### src/rtl/mpt_walk_arbiter.sv
// rtl/mpt_walk_arbiter.sv - round-robin arbiter sharing one MPT walker among NUM_REQ requesters
// One lookup in flight; flushes abort it, and a walker already started is drained before reuse.
module mpt_walk_arbiter #(
  parameter int NUM_REQ = 2,
  parameter int PLEN    = 34
) (
  input  logic                    clk_i,
  input  logic                    rst_i,
  input  logic [1:0]              mode_i,
  input  logic                    flush_i,
  input  logic [NUM_REQ-1:0]      req_valid_i,
  input  logic [NUM_REQ*PLEN-1:0] req_spa_i,
  input  logic [NUM_REQ*2-1:0]    req_access_i,
  output logic [NUM_REQ-1:0]      req_ready_o,
  output logic [NUM_REQ-1:0]      rsp_valid_o,
  output logic [1:0]              rsp_perm_o,
  output logic                    rsp_fault_o,
  output logic                    ptw_valid_o,
  input  logic                    ptw_ready_i,
  output logic [PLEN-1:0]         ptw_spa_o,
  output logic [1:0]              ptw_access_o,
  input  logic                    ptw_done_i,
  input  logic [1:0]              ptw_perm_i,
  input  logic                    ptw_fault_i,
  output logic                    ptw_flush_o,
  output logic                    busy_o
);

  localparam int IDX_W = $clog2(NUM_REQ);
  localparam logic [1:0] MPT_BARE   = 2'b00;
  localparam logic [1:0] PERM_NONE  = 2'b00;
  localparam logic [1:0] PERM_RWX   = 2'b11;

  typedef enum logic [2:0] {S_IDLE, S_ISSUE, S_WAIT, S_RESPOND, S_DRAIN} state_e;

  state_e             r_state, w_next;
  logic [IDX_W-1:0]   r_rr, r_idx, w_win, w_hi, w_lo;
  logic               w_hi_f, w_any, w_grant, w_bare;
  logic [PLEN-1:0]    r_spa, w_spa;
  logic [1:0]         r_access, w_acc, r_perm;
  logic               r_fault;

  // Descending scan leaves the lowest valid index; the "hi" pass only counts indices at or above r_rr.
  always_comb begin
    w_hi = '0; w_lo = '0; w_hi_f = 1'b0; w_any = 1'b0;
    for (int j = NUM_REQ - 1; j >= 0; j--) begin
      if (req_valid_i[j]) begin
        w_lo  = IDX_W'(j);
        w_any = 1'b1;
        if (IDX_W'(j) >= r_rr) begin
          w_hi   = IDX_W'(j);
          w_hi_f = 1'b1;
        end
      end
    end
    w_win = w_hi_f ? w_hi : w_lo;
  end

  always_comb begin
    w_spa = '0; w_acc = '0;
    for (int j = 0; j < NUM_REQ; j++) begin
      if (IDX_W'(j) == w_win) begin
        w_spa = req_spa_i[j*PLEN +: PLEN];
        w_acc = req_access_i[j*2 +: 2];
      end
    end
  end

  assign w_grant = (r_state == S_IDLE) && w_any && !flush_i;
  assign w_bare  = (mode_i == MPT_BARE);

  always_ff @(posedge clk_i or posedge rst_i) begin
    if (rst_i) r_state <= S_IDLE;
    else       r_state <= w_next;
  end

  always_comb begin
    w_next = r_state;
    case (r_state)
      S_IDLE:    if (w_grant) w_next = w_bare ? S_RESPOND : S_ISSUE;
      S_ISSUE:   if (flush_i) w_next = S_IDLE;
                 else if (ptw_ready_i) w_next = S_WAIT;
      S_WAIT:    if (flush_i) w_next = ptw_done_i ? S_IDLE : S_DRAIN;
                 else if (ptw_done_i) w_next = S_RESPOND;
      S_RESPOND: w_next = S_IDLE;
      S_DRAIN:   if (ptw_done_i) w_next = S_IDLE;
      default:   w_next = S_IDLE;
    endcase
  end

  always_ff @(posedge clk_i or posedge rst_i) begin
    if (rst_i) begin
      r_rr <= '0; r_idx <= '0; r_spa <= '0; r_access <= '0; r_perm <= '0; r_fault <= 1'b0;
    end else begin
      if (w_grant) begin
        r_idx    <= w_win;
        r_spa    <= w_spa;
        r_access <= w_acc;
        if (w_bare) begin
          r_perm  <= PERM_RWX;
          r_fault <= 1'b0;
        end
      end
      if (r_state == S_WAIT && ptw_done_i && !flush_i) begin
        r_perm  <= ptw_fault_i ? PERM_NONE : ptw_perm_i;
        r_fault <= ptw_fault_i;
      end
      if (r_state == S_RESPOND)
        r_rr <= (r_idx == IDX_W'(NUM_REQ - 1)) ? '0 : r_idx + 1'b1;
    end
  end

  // ptw_valid_o drops under flush so the walker never sees a handshake the FSM is abandoning.
  always_comb begin
    req_ready_o = '0;
    rsp_valid_o = '0;
    rsp_perm_o  = PERM_NONE;
    rsp_fault_o = 1'b0;
    ptw_valid_o = 1'b0;
    ptw_flush_o = 1'b0;
    busy_o      = (r_state != S_IDLE);
    case (r_state)
      S_IDLE:    if (w_grant && !rst_i) req_ready_o = NUM_REQ'(1) << w_win;
      S_ISSUE:   ptw_valid_o = !flush_i;
      S_WAIT:    ptw_flush_o = flush_i;
      S_RESPOND: begin
        rsp_valid_o = NUM_REQ'(1) << r_idx;
        rsp_perm_o  = r_perm;
        rsp_fault_o = r_fault;
      end
      default: ;
    endcase
  end

  assign ptw_spa_o    = r_spa;
  assign ptw_access_o = r_access;

endmodule

### config.mk
export PLATFORM = asap7
export DESIGN_NAME = mpt_walk_arbiter
export DESIGN_NICKNAME = d
export VERILOG_FILES = /design/src/rtl/mpt_walk_arbiter.sv
export SDC_FILE = /design/constraint.sdc
export NUM_CORES = 1
export LEC_CHECK = 0
export BUFFER_PORTS_ARGS = -buffer_cell BUFx2_ASAP7_75t_R
export CAP_MARGIN = 10
export CORE_MARGIN = 1.5
export CORE_UTILIZATION = 50
export CORNER = BC
export DETAILED_ROUTE_END_ITERATION = 10
export PLACE_DENSITY = 0.82
export SLEW_MARGIN = 20
export SYNTH_ARGS = -nofsm -noshare
export SYNTH_HDL_FRONTEND = slang
export SYNTH_SLANG_ARGS = --single-unit
### constraint.sdc
# times in ps, capacitances in fF
create_clock -name clk_i -period 280 [get_ports clk_i]
set_input_delay 42 -clock clk_i [delete_from_list [all_inputs] [get_ports clk_i]]
set_output_delay 42 -clock clk_i [all_outputs]
set_load 2 [all_outputs]
==> flow_metrics.py, run 1 <==
metrics = {
    "outcome": {
        "status": "completed",
    },
    "sta": {
        "finalCritPeriodShare_pct": 85.8,
        "skew_ps": 3.42,
        "finalHoldViolations": 0,
        "min_period_ps": 240,
        "setup_viol": 0,
        "hold_slack_ps": 13.3,
        "rsz0062_at_grt": "false",
        "relSlewSlack_pct": 64.8,
        "tightest_slew_ps": 113,
        "tns_ps": 0,
        "setup_slack_ps": 39.6,
        "slew_violations": 0,
        "fmax_mhz": 4160,
    },
    "worst_setup_path": {
        "start_kind": "flip-flop",
        "end_kind": "output port",
        "worst-path-buf-inv": 2,
        "cp_slowest_cell": "DFFASRHQNx1",
        "path_delay_family": "flip-flops",
        "endpoint": "rsp_valid_o[1]",
        "crit_type": "flip-flop to output port",
        "worstPathArrival_ps": 198,
        "path_max_fanout": 7,
        "rr_startpoint": "r_state[1]",
        "cp_cell_sequence": "INVx1, OR3x1, NOR2x1, BUFx2",
        "rr_worst_depth": 5,
        "rr_endpoint": "ptw_spa_o[8]",
        "r2r_slack_ps": 55,
        "worstSetupPathDepth": 4,
        "crit_required_ps": 238,
        "crit_start": "r_state[2]",
        "max_stage_delay_ps": 60,
    },
    "clock_network": {
        "path_clk_slew_ps": 30,
        "clkLatencyLatePin_ps": 40,
        "ctsHoldBuffers": 0,
        "clockRootBuffer": "BUFx2",
        "numCtsBuffers": 5,
        "cts_tree": "done",
        "clock-sinks": 44,
        "htree_num_levels": 2,
        "clk_path_buf_depth": 2,
        "cts_resized": 0,
        "postCtsSetupBuffers": 0,
    },
    "floorplanning": {
        "dieArea_um2": 143,
        "rows": 32,
        "ios": 130,
        "fp.dieW_um": 11.9,
        "die_y_um": 11.9,
        "initial_utilization_pct": 52.0,
        "core_area_um2": 77.0,
    },
    "power": {
        "intPower_mw": 0.741,
        "p_comb_share_pct": 48.4,
        "power_density_nw_per_um2": 24300,
        "power_leakage_nw": 22.0,
        "swShare_pct": 41.6,
        "seqPwrFrac_pct": 41.3,
        "peakVddDrop_mv": 6.63,
        "p_sw_mw": 0.527,
        "power_mw": 1.27,
        "pwr-share-clk_pct": 10.4,
    },
    "routing": {
        "wl_m3_um": 427,
        "vias_per_cell": 6.67,
        "antenna_left": 0,
        "drt_iter0_markers": 147,
        "m2_length_um": 362,
        "drc": 0,
        "post_drt_wl_per_cell_um": 2.00,
        "first_pass_iters": 3,
        "dr_total_vias": 3302,
        "totalWireLength_um": 992,
        "wl_m4_um": 130,
    },
    "synthesis": {
        "yosys.area.top_type": "DFFASRHQNx1",
        "synth_cell_types": 23,
        "ys_seq_elements": 44,
        "ys_seq_area_share_pct": 41.7,
        "syn_avg_cell_area_um2": 0.148,
        "synth_top_area_share_pct": 41.7,
        "synth.yosys.warnings": 1,
        "synth.area.top_cells": "DFFASRHQNx1, AOI211x1, AOI21x1, OA211x2, INVx1",
        "synthesis.area_um2": 40.0,
        "synth_cells": 270,
    },
    "finish": {
        "syn_to_final_growth_pct": 30.6,
        "final-instance-count-excl-fill": 495,
        "n_antenna_cell": 0,
        "multiInputGateArea_um2": 18.7,
        "regArea_um2": 16.7,
        "mostFrequentLayoutCells": "BUFx2, INVx1, DFFASRHQNx1, TIEHIx1",
        "fin_area_um2": 52.3,
        "layout-drive-gt1-share_pct": 43.4,
        "final_core_util_pct": 67.9,
        "layout_commonest_cell": "BUFx2",
        "fillers": 443,
        "fin_nets": 514,
    },
    "placed_design": {
        "place_congestion": 0.533,
        "dp_cells": 487,
        "dp_hpwl_um": 784,
        "place_area_um2": 51.6,
        "dp_worst_setup_slack_ps": 50.6,
        "portBuffers": 129,
    },
    "grt": {
        "grt_remaining_overflow": 0,
        "grt_pass1_wl_um": 1540,
        "grt_max_degree": 45,
        "grt_pass1_vias": 3180,
        "track_usage_pct": 8.41,
    },
    "job": {
        "drv_cap": 0,
    },
    "worst_hold_path": {
        "hp-class": "input port to flip-flop",
    },
}
==> final cells by class <==
| cell class | count | area share (%) |
|---|---|---|
| Sequential cell | 44 | 31.9 |
| Clock inverter | 1 | 0.139 |
| Tap cell | 64 | 3.57 |
| Inverter | 50 | 4.29 |
| Multi-Input combinational cell | 149 | 35.8 |
| Timing Repair Buffer | 136 | 19.4 |
| Tie cell | 44 | 3.68 |
| Clock buffer | 7 | 1.28 |
==> routing by layer <==
metal / part of all wire, % / vias up / track usage [%]
M1: - / 1232 / -
M2: 36 / 1714 / 19.3
M3: 43 / 287 / 15.4
M4: 13 / 69 / 3.55
M5: 7.4 / 0 / 3.33
M6: 0 / 0 / 0
M7: 0 / - / 0
==> cell usage after synthesis <==
master,instances
INVx1,46
DFFASRHQNx1,44
AOI21x1,37
OA211x2,37
AOI211x1,36
BUFx2,15
AO21x1,10
NOR2x1,9
BUFx3,7
AND3x1,6
AND4x1,5
INVx2,4
BUFx6f,2
OAI21x1,2
OR5x1,2
BUFx12f,1
BUFx4f,1
NOR3x1,1
OA21x2,1
OAI22x1,1
OR3x1,1
OR4x1,1
TIEHIx1,1
==> how the worst min path moves through the flow <==
stage / start / to / cells past startpoint
floorplan: ptw_spa_o[21] / ptw_spa_o[21] / 1
global placement: ptw_spa_o[22] / ptw_spa_o[22] / 1
detailed placement: ptw_spa_o[22] / ptw_spa_o[22] / 1
CTS: ptw_fault_i / r_fault / 3
global route: req_spa_i[0] / ptw_spa_o[0] / 3
finish: req_spa_i[31] / ptw_spa_o[31] / 3
==> registers in the layout (all words and copies together) (netlist names) <==
signal / cells
ptw_access_o: 2
r_idx: 1
r_rr: 1
r_fault: 1
ptw_spa_o: 34
r_perm: 2
r_state: 3
==> worst register-to-register path, delay by kind of cell, from the launching register on <==
family	cells	stage delay (ps)
AOI/OAI and AO/OA	2	58
buffers and inverters	2	50
and+or+nand+nor	1	44
DFF	1	69
==> power by group through the flow <==
stage / clock network (mW) / registers (mW) / logic, mW
after detailed placement: 0 / 0.532 / 0.617
after global placement: 0 / 0.529 / 0.608
after floorplan: 0 / 0.507 / 0.474
final: 0.132 / 0.523 / 0.613
after global routing: 0.139 / 0.532 / 0.648
after CTS: 0.133 / 0.523 / 0.618
==> logic make-up after synthesis <==
| group | share of synthesized area (%) |
|---|---|
| compound gates | 40.7 |
| buf+inv | 11.5 |
| flops | 41.7 |
| other cells | 0.109 |
| simple gates | 6.01 |
(Power assumes the default switching activity.)
==> run 2, diff against run 1 <==
- CELL_PAD_IN_SITES_DETAIL_PLACEMENT: default -> 0
- CELL_PAD_IN_SITES_GLOBAL_PLACEMENT: default -> 1
- CORE_UTILIZATION: 50 -> 41
- GPL_TIMING_DRIVEN: default -> 0
- HOLD_SLACK_MARGIN: default -> 15.0
- PLACE_DENSITY: 0.82 -> default
- PLACE_DENSITY_LB_ADDON: default -> 0.1
==> flow_metrics.py, run 2 (same netlist as run 1, synthesis figures left out) <==
metrics = {
    "worst_setup_path": {
        "crit_required_ps": 238,
        "path_max_fanout": 10,
        "start_kind": "flip-flop",
        "crit_type": "flip-flop to output port",
        "worstPathArrival_ps": 216,
        "end_kind": "output port",
    },
    "finish": {
        "largest_register_ffs": 34,
        "syn_to_final_growth_pct": 41.8,
        "layout_commonest_cell": "BUFx2",
        "layout-drive-gt1-share_pct": 49.7,
        "fin_nets": 569,
        "mostFrequentLayoutCells": "BUFx2, INVx1, DFFASRHQNx1, TIEHIx1",
        "final-instance-count-excl-fill": 557,
        "n_antenna_cell": 0,
    },
    "power": {
        "power_density_nw_per_um2": 23200,
        "power_leakage_nw": 25.3,
        "peakVddDrop_mv": 5.99,
    },
    "floorplanning": {
        "die_y_um": 12.9,
        "core_area_um2": 95.5,
        "initial_utilization_pct": 41.9,
        "dieArea_um2": 166,
        "ios": 130,
        "fp.dieW_um": 12.9,
        "rows": 36,
    },
    "sta": {
        "fmax_mhz": 3880,
        "rsz0062_at_grt": "false",
        "setup_slack_ps": 22.2,
        "finalHoldViolations": 0,
        "setup_viol": 0,
        "min_period_ps": 258,
        "finalCritPeriodShare_pct": 92.1,
        "slew_violations": 0,
        "relSlewSlack_pct": 53.0,
        "tns_ps": 0,
        "hold_slack_ps": 17.1,
        "skew_ps": 4.00,
        "tightest_slew_ps": 150,
    },
    "grt": {
        "grt_max_degree": 46,
        "grt_pass1_wl_um": 1690,
        "track_usage_pct": 7.87,
        "grt_remaining_overflow": 0,
        "grt_pass1_vias": 3519,
    },
    "clock_network": {
        "ctsHoldBuffers": 36,
        "cts_tree": "done",
        "numCtsBuffers": 5,
        "cts_resized": 0,
        "clk_path_buf_depth": 2,
        "path_clk_slew_ps": 29,
        "clock-sinks": 44,
        "clkLatencyLatePin_ps": 40,
        "clockRootBuffer": "BUFx2",
        "postCtsSetupBuffers": 0,
        "htree_num_levels": 2,
    },
    "routing": {
        "antenna_left": 0,
        "dr_total_vias": 3511,
        "drt_iter0_markers": 87,
        "drc": 0,
        "vias_per_cell": 6.30,
        "post_drt_wl_per_cell_um": 1.96,
        "totalWireLength_um": 1090,
        "first_pass_iters": 3,
    },
    "outcome": {
        "status": "completed",
    },
    "placed_design": {
        "dp_cells": 513,
        "portBuffers": 128,
        "place_congestion": 0.516,
        "dp_worst_setup_slack_ps": 66.0,
        "dp_hpwl_um": 827,
    },
    "job": {
        "drv_cap": 0,
    },
    "worst_hold_path": {
        "hp-class": "input port to flip-flop",
    },
}
run 2: changes by cell type in the layout (fill, tap and decap cells not counted):
cell     delta
BUFx3       +2
BUFx12      -1
BUFx2      +50
OR5x2       -1
OR5x1       +1
INVx1       -1
INVx2       +1
BUFx12f     +1
BUFx8       +2
INVx3       -1
BUFx4f      +1
run 2: area by class of cell:
class	instances	area, um2
plain buffers	26	2.38
flip-flops and latches	44	16.7
well taps	72	2.10
repair buffers	165	12.0
tie cells	44	1.92
multi-input cells	149	18.7
inverters	50	2.26
fillers	575	38.8
clock buffers	7	0.714
run 2: report_power, final:
part	leakage, nW	internal (mW)	switching, mW
sequential	5.34	0.416	0.0922
clock	0.522	0.0564	0.0751
combinational	19.4	0.306	0.373
total	25.3	0.778	0.540
run 2: through the flow:
step | utilization (%) | instance area [um2] | power (mW)
2_1_floorplan | - | 41.9 | 0.982
3_3_place_gp | 55.8 | 53.3 | 1.19
3_5_place_dp | 55.9 | 53.4 | 1.19
4_1_cts | 59.4 | 56.7 | 1.33
5_1_grt | 59.4 | 56.8 | 1.37
6_report | 59.4 | 56.8 | 1.32
run 2: worst max-delay path: stages (launching register included):
cell and delay, ps:
DFFASRHQNx1 60, INVx1 18, OR5x1 38, BUFx3 28
NOR3x1 12, BUFx2 17
run 2: worst paths after layout:
check | start | end | slack, ps | cells after the start
worst max register to register | r_rr | ptw_spa_o[21] | 79 | 6
worst min register to register | ptw_spa_o[30] | ptw_spa_o[30] | 40 | 1
min in group asynchronous | rst_i | r_rr | 36 | 2
worst min-delay path | req_spa_i[8] | ptw_spa_o[8] | 17 | 3
max in group asynchronous | rst_i | ptw_spa_o[28] | 214 | 2
worst max-delay path | r_state[2] | req_ready_o[1] | 22 | 5
run 2: routing by layer:
metal / GRT usage [%] / vias up / wire, um / share of wire (%)
M1: - / 1341 / - / -
M2: 16.8 / 1859 / 407 / 37
M3: 15.2 / 228 / 507 / 46
M4: 2.79 / 83 / 91 / 8.3
M5: 3.81 / 0 / 86 / 7.9
M6: 0 / 0 / 0 / 0
M7: 0 / - / 0 / 0
